File: config.mk
export PLATFORM = asap7
export DESIGN_NAME = ntt_vec_seq
export DESIGN_NICKNAME = d
export VERILOG_FILES = /design/src/rtl/ntt_vec_seq.sv
export SDC_FILE = /design/constraint.sdc
export NUM_CORES = 1
export LEC_CHECK = 0
export BUFFER_PORTS_ARGS = -buffer_cell BUFx2_ASAP7_75t_R
export CAP_MARGIN = 10
export CORE_MARGIN = 0.75
export CORE_UTILIZATION = 30
export CORNER = TC
export DETAILED_ROUTE_END_ITERATION = 8
export GPL_ROUTABILITY_DRIVEN = 0
export PLACE_DENSITY = 0.71
export SLEW_MARGIN = 20
export SYNTH_ARGS = -nofsm -noshare
export SYNTH_HDL_FRONTEND = slang
export SYNTH_SLANG_ARGS = --single-unit
File: constraint.sdc
# times in ps, capacitances in fF
create_clock -name clk -period 470 [get_ports clk]
set_input_delay 47 -clock clk [delete_from_list [all_inputs] [get_ports clk]]
set_output_delay 47 -clock clk [all_outputs]
set_load 0.5 [all_outputs]
File: src/rtl/ntt_vec_seq.sv
// Vector sequencer for the NTT arithmetic unit: streams len element pairs from the operand
// memories through an external 1-cycle arithmetic unit and writes the results back.
// Optional feature: define NTT_SEQ_PERF_EN to add the perf_cycles busy-cycle counter.
module ntt_vec_seq #(
    parameter int unsigned ADDR_W = 10
) (
    input  logic              clk,
    input  logic              rst,
    input  logic              start,
    input  logic [1:0]        opcode,
    input  logic [ADDR_W:0]   len,
    input  logic [ADDR_W-1:0] base_a,
    input  logic [ADDR_W-1:0] base_b,
    input  logic [ADDR_W-1:0] base_r,
    input  logic [63:0]       q_in,
    output logic              rd_en,
    output logic [ADDR_W-1:0] rd_addr_a,
    output logic [ADDR_W-1:0] rd_addr_b,
    input  logic [63:0]       rd_data_a,
    input  logic [63:0]       rd_data_b,
    output logic [1:0]        au_opcode,
    output logic [63:0]       au_op_a,
    output logic [63:0]       au_op_b,
    output logic [63:0]       au_q,
    input  logic [63:0]       au_res,
    output logic              wr_en,
    output logic [ADDR_W-1:0] wr_addr,
    output logic [63:0]       wr_data,
    output logic              busy,
    output logic              done,
`ifdef NTT_SEQ_PERF_EN
    output logic [31:0]       perf_cycles,
`endif
    output logic              err
);

    typedef enum logic [1:0] {StIdle, StIssue, StDrain, StFinish} state_e;

    state_e            state_q;
    logic [1:0]        op_q;
    logic [ADDR_W:0]   len_q;
    logic [ADDR_W:0]   cnt_q;   // elements issued so far, including the one on the bus
    logic [63:0]       q_q;
    logic              rd_en_q;
    logic [ADDR_W-1:0] rd_addr_a_q;
    logic [ADDR_W-1:0] rd_addr_b_q;
    logic [ADDR_W-1:0] wr_addr_q;
    logic              v1_q;    // read data returning this cycle
    logic              v2_q;    // arithmetic result available this cycle
    logic              done_q;
    logic              err_q;

    // Control FSM, address generation and the 2-stage in-flight valid pipeline.
    always_ff @(posedge clk or posedge rst) begin
        if (rst) begin
            state_q     <= StIdle;
            op_q        <= '0;
            len_q       <= '0;
            cnt_q       <= '0;
            q_q         <= '0;
            rd_en_q     <= 1'b0;
            rd_addr_a_q <= '0;
            rd_addr_b_q <= '0;
            wr_addr_q   <= '0;
            v1_q        <= 1'b0;
            v2_q        <= 1'b0;
            done_q      <= 1'b0;
            err_q       <= 1'b0;
        end else begin
            v1_q   <= rd_en_q;
            v2_q   <= v1_q;
            done_q <= 1'b0;
            if (v2_q) begin
                wr_addr_q <= wr_addr_q + 1'b1;
            end
            case (state_q)
                StIdle: begin
                    if (start) begin
                        op_q        <= opcode;
                        len_q       <= len;
                        q_q         <= q_in;
                        rd_addr_a_q <= base_a;
                        rd_addr_b_q <= base_b;
                        wr_addr_q   <= base_r;
                        cnt_q       <= '0;
                        if (opcode[1]) begin
                            // Opcodes 2/3: flag and finish without touching memory.
                            err_q   <= 1'b1;
                            state_q <= StFinish;
                            done_q  <= 1'b1;
                        end else begin
                            err_q <= 1'b0;
                            if (len == '0) begin
                                state_q <= StFinish;
                                done_q  <= 1'b1;
                            end else begin
                                state_q <= StIssue;
                                rd_en_q <= 1'b1;
                                cnt_q   <= {{ADDR_W{1'b0}}, 1'b1};
                            end
                        end
                    end
                end
                StIssue: begin
                    if (cnt_q == len_q) begin
                        rd_en_q <= 1'b0;
                        state_q <= StDrain;
                    end else begin
                        rd_addr_a_q <= rd_addr_a_q + 1'b1;
                        rd_addr_b_q <= rd_addr_b_q + 1'b1;
                        cnt_q       <= cnt_q + 1'b1;
                    end
                end
                StDrain: begin
                    // Last read has left stage 1; its write happens this cycle.
                    if (!v1_q) begin
                        state_q <= StFinish;
                        done_q  <= 1'b1;
                    end
                end
                StFinish: state_q <= StIdle;
                default:  state_q <= StIdle;
            endcase
        end
    end

`ifdef NTT_SEQ_PERF_EN
    logic [31:0] perf_q;

    // Busy-cycle counter: the accepting cycle counts as the first, then every non-idle cycle.
    always_ff @(posedge clk or posedge rst) begin
        if (rst) begin
            perf_q <= '0;
        end else if (state_q == StIdle && start) begin
            perf_q <= 32'd1;
        end else if (state_q != StIdle && perf_q != '1) begin
            perf_q <= perf_q + 32'd1;
        end
    end

    assign perf_cycles = perf_q;
`endif

    assign rd_en     = rd_en_q;
    assign rd_addr_a = rd_addr_a_q;
    assign rd_addr_b = rd_addr_b_q;
    assign au_opcode = op_q;
    assign au_q      = q_q;
    // Data outputs are forced to zero outside their valid slot so reset leaves them at 0.
    assign au_op_a   = v1_q ? rd_data_a : '0;
    assign au_op_b   = v1_q ? rd_data_b : '0;
    assign wr_en     = v2_q;
    assign wr_addr   = wr_addr_q;
    assign wr_data   = v2_q ? au_res : '0;
    assign busy      = (state_q != StIdle);
    assign done      = done_q;
    assign err       = err_q;

endmodule

==> flow_summary_export.csv, run 1 <==
group,metric,value,unit
critical_path,startpoint_type,"flop",
detailed_routing,vias_per_cell,6.65,
die,placementRows,71,
yosys,synth_compound_area_frac,0.168,
clock_tree,root_buffer,"BUFx4",
detailed_routing,vias,12000,
pwr,clkPwrFrac,0.154,
layout,final_cell_mix,"BUFx2, AND2x2, DFFASRHQNx1, TIEHIx1, INVx1",
layout,diodes,0,
clock_tree,h-tree-depth,4,
die,coreArea,372,um^2
critical_path,path_max_fanout,66,
worst_hold_path,hp-class,"in -> reg",
clock_tree,cts_buffer_depth,2,
flow_run,drv_cap,0,
pwr,comb_power_share,0.542,
clock_tree,path_clk_slew,15,ps
die,die_h,20.9,um
pwr,leakage,132,nW
timing,slew_violations,0,
global_routing,grt_max_degree,98,
yosys,async_flop_share,1.00,
yosys,synth_warnings,1,
pwr,seq_power_share,0.304,
critical_path,path_class,"reg -> out",
detailed_routing,route.detailed.drc,0,
critical_path,cp-end-kind,"primary output",
critical_path,critPathArrivalTime,353,ps
die,initial_utilization,0.304,
worst_hold_path,holdPathStages,3,
detailed_routing,wl_m2,1.56,mm
yosys,synth_area_per_cell,0.127,um^2
die,die_w,20.9,um
pwr,p_total,2.11,mW
yosys,ys_ff_latch,124,
timing,hold_slack,4.64,ps
placement,dpl_cell_area,162,um^2
pwr,intPower,1.34,mW
layout,drive_above_1_share,0.626,
timing,fin_worst_skew,5.53,ps
layout,design_area,173,um^2
clock_tree,numCtsBuffers,17,
timing,finalSetupViolations,0,
pwr,cellPowerDensity,12200,mW/mm^2
outcome,status,"finished, final reports clean",
pwr,ir_drop,3.36,mV
layout,synthToLayoutAreaGrowth,53.0,%
clock_tree,ctsResizeCount,0,
critical_path,crit_required,423,ps
placement,numPortBuffers,594,
yosys,syn_area,113,um^2
timing,hold_violations,0,
detailed_routing,ant_nets,0,
timing,worstMarginPinSlew,221,ps
detailed_routing,dr.first_iter.drc_count,299,
yosys,synthSimpleGateAreaFrac,0.310,
clock_tree,clk_latency,85,ps
yosys,synth_comb_area_leader,"simple AND/OR/NAND/NOR gates",
global_routing,grt_pass1_wl,7.08,mm
die,dieArea,438,um^2
pwr,switching_share,0.362,
pwr,power.net_switching,0.764,mW
global_routing,grt_pass1_vias,11300,
yosys,seq_area_frac_synth,0.415,
detailed_routing,drt-wirelength-per-cell,2.85,um
timing,worst_slack,70.2,ps
detailed_routing,detail_route.first_pass.iterations,4,
die,io_pins,595,
yosys,synthCells,891,
detailed_routing,m4_length,894,um
clock_tree,cts_tree,"built",
timing,relSlewSlack,0.311,
yosys,synth_ff_type,"DFFASRHQNx1",
critical_path,reg2regPathDepth,4,
global_routing,overflow,0,
layout,final_nets,1955,
layout,final_common_cell,"BUFx2",
timing,finalWorstPathRequiredPeriod,400,ps
detailed_routing,totalWireLength,5.15,mm
placement,dpl.hpwl,4.29,mm
clock_tree,clock_sinks,124,
placement,post-place-ws,113,ps
yosys,yosysUniqueCellTypes,34,
timing,rsz0062_at_grt,"false",
global_routing,grtUsageTotal,0.137,
clock_tree,postCtsSetupBuffers,0,
yosys,synth_xor_area_frac,0.0186,
timing,tns,0,ps
yosys,synthAdderAreaFrac,0,
detailed_routing,dr_wl_m3,1.86,mm
timing,fmax,2.50,GHz
timing,final_min_period_over_clock_period,0.851,
-- cell type report --
class / count / area (um^2)
Tap cell: 142 / 4.14
Inverter: 119 / 5.29
Fill cell: 1993 / 199
Clock buffer: 21 / 3.92
Sequential cell: 124 / 47.0
Timing Repair Buffer: 683 / 50.1
Clock inverter: 11 / 1.04
Multi-Input combinational cell: 584 / 56.2
Tie cell: 124 / 5.42
-- cell families (layout without fill, tap and decap cells) --
| family | after synthesis | in the layout |
|---|---|---|
| buffers and inverters | 182 | 834 |
| flip-flops | 124 | 124 |
| other | 1 | 124 |
| AND/OR/NAND/NOR | 394 | 394 |
| AO/OA/AOI/OAI | 177 | 177 |
| XOR/XNOR | 13 | 13 |
-- flip-flops by register name, summed over array words and instances (netlist names), 2 cells and up --
name,count
au_q,64
cnt_q,11
len_q,11
rd_addr_a,10
rd_addr_b,10
wr_addr,10
state_q,2
-- routing by layer --
| metal | vias up | part of all wire | global-route usage |
|---|---|---|---|
| M7 | - | 0.00058 | 0 |
| M6 | 8 | 0.011 | 0.0138 |
| M5 | 18 | 0.15 | 0.122 |
| M4 | 447 | 0.17 | 0.0912 |
| M3 | 1152 | 0.36 | 0.210 |
| M2 | 6110 | 0.30 | 0.263 |
| M1 | 4292 | - | - |
-- cells in the mapped netlist, drive strengths merged (11+ instances only) --
library cell	count	area, um^2
XNOR2	11	1.78
BUF	63	4.69
NAND2	29	2.54
INV	119	5.21
AND3	26	2.27
DFFASRHQN	124	47.0
OR3	87	7.61
OA21	88	8.98
OR4	17	1.74
OAI21	16	1.87
AND2	205	18.0
AO21	38	3.32
NOR2	12	1.05
-- critical path, stage by stage, from the launching register on --
cell and delay [ps]:
DFFASRHQNx1 95, NAND2x1 35, BUFx3 71, BUFx2 44
-- repair_timing --
item                                    4_1_cts  5_1_grt
hold buffers                                 61       19
endpoints found under the setup margin        0        0
hold endpoints to repair                     53       19
-- power by group through the flow --
stage          clock network, mW  logic [mW]  registers (mW)
2_1_floorplan                  0       0.759           0.624
3_3_place_gp                   0        1.12           0.642
3_5_place_dp                   0        1.13           0.646
4_1_cts                    0.326        1.14           0.639
5_1_grt                    0.337        1.20           0.649
6_report                   0.324        1.14           0.640
-- stage by stage --
step                      std cells  utilization
after floorplan                1014            -
after detailed placement       1696        0.437
after CTS                      1789        0.462
after global routing           1808        0.466
after global placement         1696        0.437
final                          1808        0.466
-- path summary, 6_finish.rpt --
kind	from	endpoint	slack [ps]
worst max-delay path	state_q[1]$_DFFE_PP0P_	busy	70
worst min-delay path	q_in[59]	au_q[59]$_DFFE_PP0P_	5
worst max register to register	state_q[1]$_DFFE_PP0P_	wr_addr[3]$_DFF_PP0_	100
worst min register to register	rd_en$_DFFE_PP0P_	v1_q$_DFF_PP0_	48
max in group asynchronous	rst	au_q[13]$_DFFE_PP0P_	316
min in group asynchronous	rst	au_q[47]$_DFFE_PP0P_	14
No activity file was read; power rests on OpenSTA's default activity.
==> run 2, diff against run 1 <==
--- a/config.mk
+++ b/config.mk
@@ -5,7 +5,7 @@
 export SDC_FILE = /design/constraint.sdc
 export NUM_CORES = 1
 export LEC_CHECK = 0
-export BUFFER_PORTS_ARGS = -buffer_cell BUFx2_ASAP7_75t_R
+export BUFFER_PORTS_ARGS = -buffer_cell BUFx3_ASAP7_75t_R
 export CAP_MARGIN = 10
 export CORE_MARGIN = 0.75
 export CORE_UTILIZATION = 30
==> flow_summary_export.csv, run 2 (synthesized netlist as in run 1, its figures left out) <==
group,metric,value,unit
outcome,status,"finished, final reports clean",
layout,design_area,184,um^2
pwr,ir_drop,4.14,mV
pwr,comb_power_share,0.565,
detailed_routing,vias_per_cell,6.57,
global_routing,grtUsageTotal,0.138,
placement,numPortBuffers,594,
critical_path,startpoint_type,"flop",
timing,fin_worst_skew,5.63,ps
timing,slew_violations,0,
detailed_routing,drt-wirelength-per-cell,2.83,um
die,die_h,20.9,um
clock_tree,root_buffer,"BUFx4",
pwr,intPower,1.45,mW
timing,relSlewSlack,0.322,
pwr,power.net_switching,0.774,mW
detailed_routing,route.detailed.drc,0,
timing,finalSetupViolations,0,
die,die_w,20.9,um
detailed_routing,totalWireLength,5.20,mm
detailed_routing,ant_nets,0,
clock_tree,path_clk_slew,15,ps
critical_path,cp-end-kind,"primary output",
detailed_routing,dr.first_iter.drc_count,292,
die,dieArea,438,um^2
global_routing,grt_pass1_vias,11500,
worst_hold_path,holdPathStages,3,
timing,final_min_period_over_clock_period,0.842,
worst_hold_path,hp-class,"in -> reg",
critical_path,cp-startpoint,"state_q[1]$_DFFE_PP0P_",
die,initial_utilization,0.304,
clock_tree,cts_buffer_depth,2,
die,io_pins,595,
timing,fmax,2.53,GHz
critical_path,crit_required,423,ps
layout,final_common_cell,"BUFx3",
timing,hold_violations,0,
critical_path,path_max_fanout,66,
clock_tree,h-tree-depth,4,
critical_path,rrSetupSlack,96,ps
detailed_routing,detail_route.first_pass.iterations,5,
layout,diodes,0,
placement,post-place-ws,106,ps
clock_tree,clk_latency,85,ps
flow_run,drv_cap,0,
global_routing,global_route.usage.m4,0.0976,
layout,final_nets,1984,
pwr,clkPwrFrac,0.147,
timing,rsz0062_at_grt,"false",
timing,worst_slack,74.0,ps
layout,drive_above_1_share,0.632,
clock_tree,numCtsBuffers,17,
global_routing,grt_pass1_wl,7.11,mm
layout,utilization,0.495,
clock_tree,clock_sinks,124,
layout,final_cell_mix,"BUFx3, AND2x2, DFFASRHQNx1, TIEHIx1, INVx1",
clock_tree,ctsResizeCount,0,
layout,synthToLayoutAreaGrowth,62.7,%
critical_path,reg2regPathDepth,4,
global_routing,m2_usage,0.258,
critical_path,critPathArrivalTime,349,ps
layout,largest_reg_flops,64,
layout,fillCellCount,1916,
critical_path,timing.rr.start,"state_q[1]$_DFFE_PP0P_",
global_routing,grt_max_degree,79,
pwr,cellPowerDensity,12100,mW/mm^2
die,placementRows,71,
critical_path,path_class,"reg -> out",
die,coreArea,372,um^2
global_routing,busiest_layer,"M2",
placement,dpl_cell_area,171,um^2
pwr,p_total,2.22,mW
placement,dpl.hpwl,4.29,mm
worst_hold_path,holdCritStartpoint,"q_in[13]",
timing,worstMarginPinSlew,217,ps
detailed_routing,vias,12100,
pwr,leakage,154,nW
global_routing,overflow,0,
pwr,switching_share,0.348,
pwr,seq_power_share,0.288,
timing,tns,0,ps
timing,finalWorstPathRequiredPeriod,396,ps
clock_tree,cts_tree,"built",
global_routing,grtUsagem3,0.203,
[run 2: cell types whose count changed in the layout (fill, tap and decap cells not counted)]
cell and change:
BUFx3 +594, BUFx2 -567, INVx5 -5, INVx3 +4, BUFx8 +2, BUFx10 -1, CKINVDCx5p33 +1, INVx6 +1
[run 2: what timing repair did]
item                      CTS  global route
hold buffers               86            23
setup buffers               0             0
hold endpoints to repair   70            23
[run 2: layer usage]
metal / up-vias / routed length (um)
M6: 6 / 67
M4: 431 / 922
M3: 1105 / 1840
M7: - / 0
M5: 12 / 826
M2: 6174 / 1540
M1: 4350 / -
[run 2: power by group through the flow]
stage	clock (mW)	combinational, mW	sequential, mW
floorplan	0	0.759	0.624
global placement	0	1.23	0.642
detailed placement	0	1.23	0.645
CTS	0.329	1.25	0.639
global route	0.340	1.31	0.649
finish	0.327	1.25	0.640
[run 2: worst paths after layout]
path	to
max in group asynchronous	au_q[19]$_DFFE_PP0P_
min reg2reg	v1_q$_DFF_PP0_
min	au_q[13]$_DFFE_PP0P_
min in group asynchronous	wr_addr[7]$_DFF_PP0_
max reg2reg	wr_addr[0]$_DFF_PP0_
max	busy
[run 2: worst max-delay path: stages (launching register included)]
cell and delay [ps]:
DFFASRHQNx1 95, NAND2x1 35, BUFx3 70, BUFx3 42
[run 2: layout make-up]
class,instances,area [um^2],area share
repair buffers,712,60.9,0.331
multi-input cells,584,56.2,0.305
flip-flops and latches,124,47.0,0.255
tie cells,124,5.42,0.0295
inverters,119,5.29,0.0287
well taps,142,4.14,0.0225
clock buffers,20,3.92,0.0213
clock inverters,12,1.25,0.00681
[run 2: through the flow]
stage	hold WS [ps]	cells
2_1_floorplan	50.5	1014
5_1_grt	0.0451	1837
6_report	4.79	1837
3_3_place_gp	52.2	1696
3_5_place_dp	52.6	1696
4_1_cts	0.0790	1814
==> run 3, diff against run 2 <==
==> constraint.sdc (replaced) <==
# times in ps, capacitances in fF
create_clock -name clk -period 370 [get_ports clk]
set_input_delay 37 -clock clk [delete_from_list [all_inputs] [get_ports clk]]
set_output_delay 37 -clock clk [all_outputs]
set_load 0.5 [all_outputs]
==> flow_summary_export.csv, run 3 (synthesized netlist as in run 1, its figures left out) <==
group,metric,value,unit
clock_tree,clk_latency,86,ps
layout,diodes,0,
critical_path,path_max_fanout,66,
worst_hold_path,worstHoldEndpoint,"rd_addr_b[4]$_DFFE_PP0P_",
critical_path,cp_slowest_cell,"DFFASRHQNx1",
critical_path,slowest_delay,76,ps
critical_path,rrSetupSlack,18,ps
worst_hold_path,holdCritStartpoint,"base_b[4]",
timing,fmax,2.79,GHz
pwr,ir_drop,4.49,mV
global_routing,grt_pass1_vias,11500,
global_routing,grt_max_degree,79,
detailed_routing,dr.first_iter.drc_count,302,
pwr,leakage,157,nW
die,initial_utilization,0.304,
critical_path,cp-end-kind,"primary output",
critical_path,crit_cells,3,
die,coreArea,372,um^2
critical_path,path_cells,"NAND2x1 > BUFx3 > BUFx3",
worst_hold_path,hp-class,"in -> reg",
detailed_routing,ant_nets,0,
layout,final_common_cell,"BUFx3",
detailed_routing,drt-wirelength-per-cell,2.81,um
timing,slew_violations,0,
pwr,cellPowerDensity,15300,mW/mm^2
clock_tree,cts_tree,"built",
critical_path,critPathArrivalTime,321,ps
detailed_routing,vias_per_cell,6.60,
critical_path,timing.rr.start,"cnt_q[0]$_DFFE_PP0P_",
placement,numPortBuffers,594,
global_routing,grt_pass1_wl,7.24,mm
critical_path,cp_num_buf_inv,2,
detailed_routing,vias,12300,
layout,drive_above_1_share,0.637,
clock_tree,cts_buffer_depth,2,
die,dieArea,438,um^2
timing,tns,0,ps
detailed_routing,route.detailed.drc,0,
die,io_pins,595,
critical_path,cpLargestDelayFamily,"buffers and inverters",
global_routing,grtUsageTotal,0.139,
clock_tree,h-tree-depth,4,
clock_tree,root_buffer,"BUFx4",
die,placementRows,71,
timing,relSlewSlack,0.259,
timing,worst_slack,11.7,ps
flow_run,drv_cap,0,
die,die_h,20.9,um
critical_path,reg2regPathDepth,6,
die,die_w,20.9,um
critical_path,cp_common_cell,"BUFx3",
timing,finalWorstPathRequiredPeriod,358,ps
global_routing,overflow,0,
layout,final_cell_mix,"BUFx3, AND2x2, DFFASRHQNx1, TIEHIx1, BUFx2",
layout,largest_reg_flops,64,
layout,synthToLayoutAreaGrowth,64.5,%
critical_path,path_class,"reg -> out",
layout,multi_input_area,56.2,um^2
timing,rsz0062_at_grt,"false",
detailed_routing,totalWireLength,5.22,mm
timing,finalSetupViolations,0,
clock_tree,clock_sinks,124,
detailed_routing,detail_route.first_pass.iterations,4,
clock_tree,numCtsBuffers,17,
placement,dpl.hpwl,4.35,mm
timing,worstMarginPinSlew,237,ps
layout,fillCellCount,1911,
timing,final_min_period_over_clock_period,0.968,
placement,post-place-ws,29.7,ps
layout,regArea,47.0,um^2
layout,utilization,0.501,
critical_path,crit_required,333,ps
worst_hold_path,holdPathStages,5,
critical_path,r2r_end,"rd_addr_a[3]$_DFFE_PP0P_",
timing,hold_violations,0,
timing,fin_worst_skew,6.56,ps
critical_path,startpoint_type,"flop",
outcome,status,"finished, final reports clean",
clock_tree,path_clk_slew,16,ps
layout,final_nets,2006,
## run 3: worst max path at each step
stage | startpoint | endpoint | slack, ps
5_1_grt | state_q[1]$_DFFE_PP0P_ | busy | 3
4_1_cts | wr_en$_DFF_PP0_ | wr_data[46] | 12
6_report | state_q[1]$_DFFE_PP0P_ | busy | 12
3_3_place_gp | cnt_q[0]$_DFFE_PP0P_ | rd_addr_a[3]$_DFFE_PP0P_ | 34
2_1_floorplan | cnt_q[0]$_DFFE_PP0P_ | cnt_q[2]$_DFFE_PP0P_ | 54
3_5_place_dp | cnt_q[0]$_DFFE_PP0P_ | rd_addr_a[3]$_DFFE_PP0P_ | 30
## run 3: area by class of cell
cell class	instances	area share
multi-input cells	584	0.302
well taps	142	0.0223
clock inverters	11	0.00650
clock buffers	20	0.0214
repair buffers	734	0.338
flip-flops and latches	124	0.253
tie cells	124	0.0291
inverters	119	0.0285
## run 3: where the power goes
group          internal [mW]  switching (mW)  leakage, nW  total [mW]
logic                  0.943           0.673          127        1.62
clock network          0.237           0.182         7.14       0.419
registers              0.675           0.136         22.5       0.811
total                   1.86           0.990          157        2.84
## run 3: repair_timing
action | 4_1_cts | 5_1_grt
hold buffers | 124 | 0
endpoints found under the setup margin | 0 | 3
setup buffers | 0 | 0
gates resized for setup | 0 | 1
endpoints found under the hold margin | 155 | 0
## run 3: tightest hold or removal path, delay by kind of cell
kind / cells / cell delay [ps]
simple gates: 1 / 9
compound gates: 2 / 25
buf+inv: 2 / 31
## run 3: layer usage
| layer | GRT usage | vias up | wire length, um |
|---|---|---|---|
| M1 | - | 4393 | - |
| M2 | 0.242 | 6253 | 1470 |
| M5 | 0.132 | 24 | 844 |
| M3 | 0.215 | 1145 | 1890 |
| M6 | 0.00784 | 10 | 30 |
| M7 | 0.00181 | - | 14 |
| M4 | 0.113 | 431 | 976 |
## run 3: stage by stage
stage | hold WS (ps) | power (mW) | instance area (um^2) | cells
CTS | 2.10 | 2.84 | 186 | 1858
floorplan | 44.6 | 1.75 | 119 | 1014
finish | 4.51 | 2.84 | 186 | 1858
global placement | 53.2 | 2.39 | 172 | 1703
global route | 0.377 | 2.94 | 186 | 1858
detailed placement | 53.5 | 2.40 | 172 | 1703
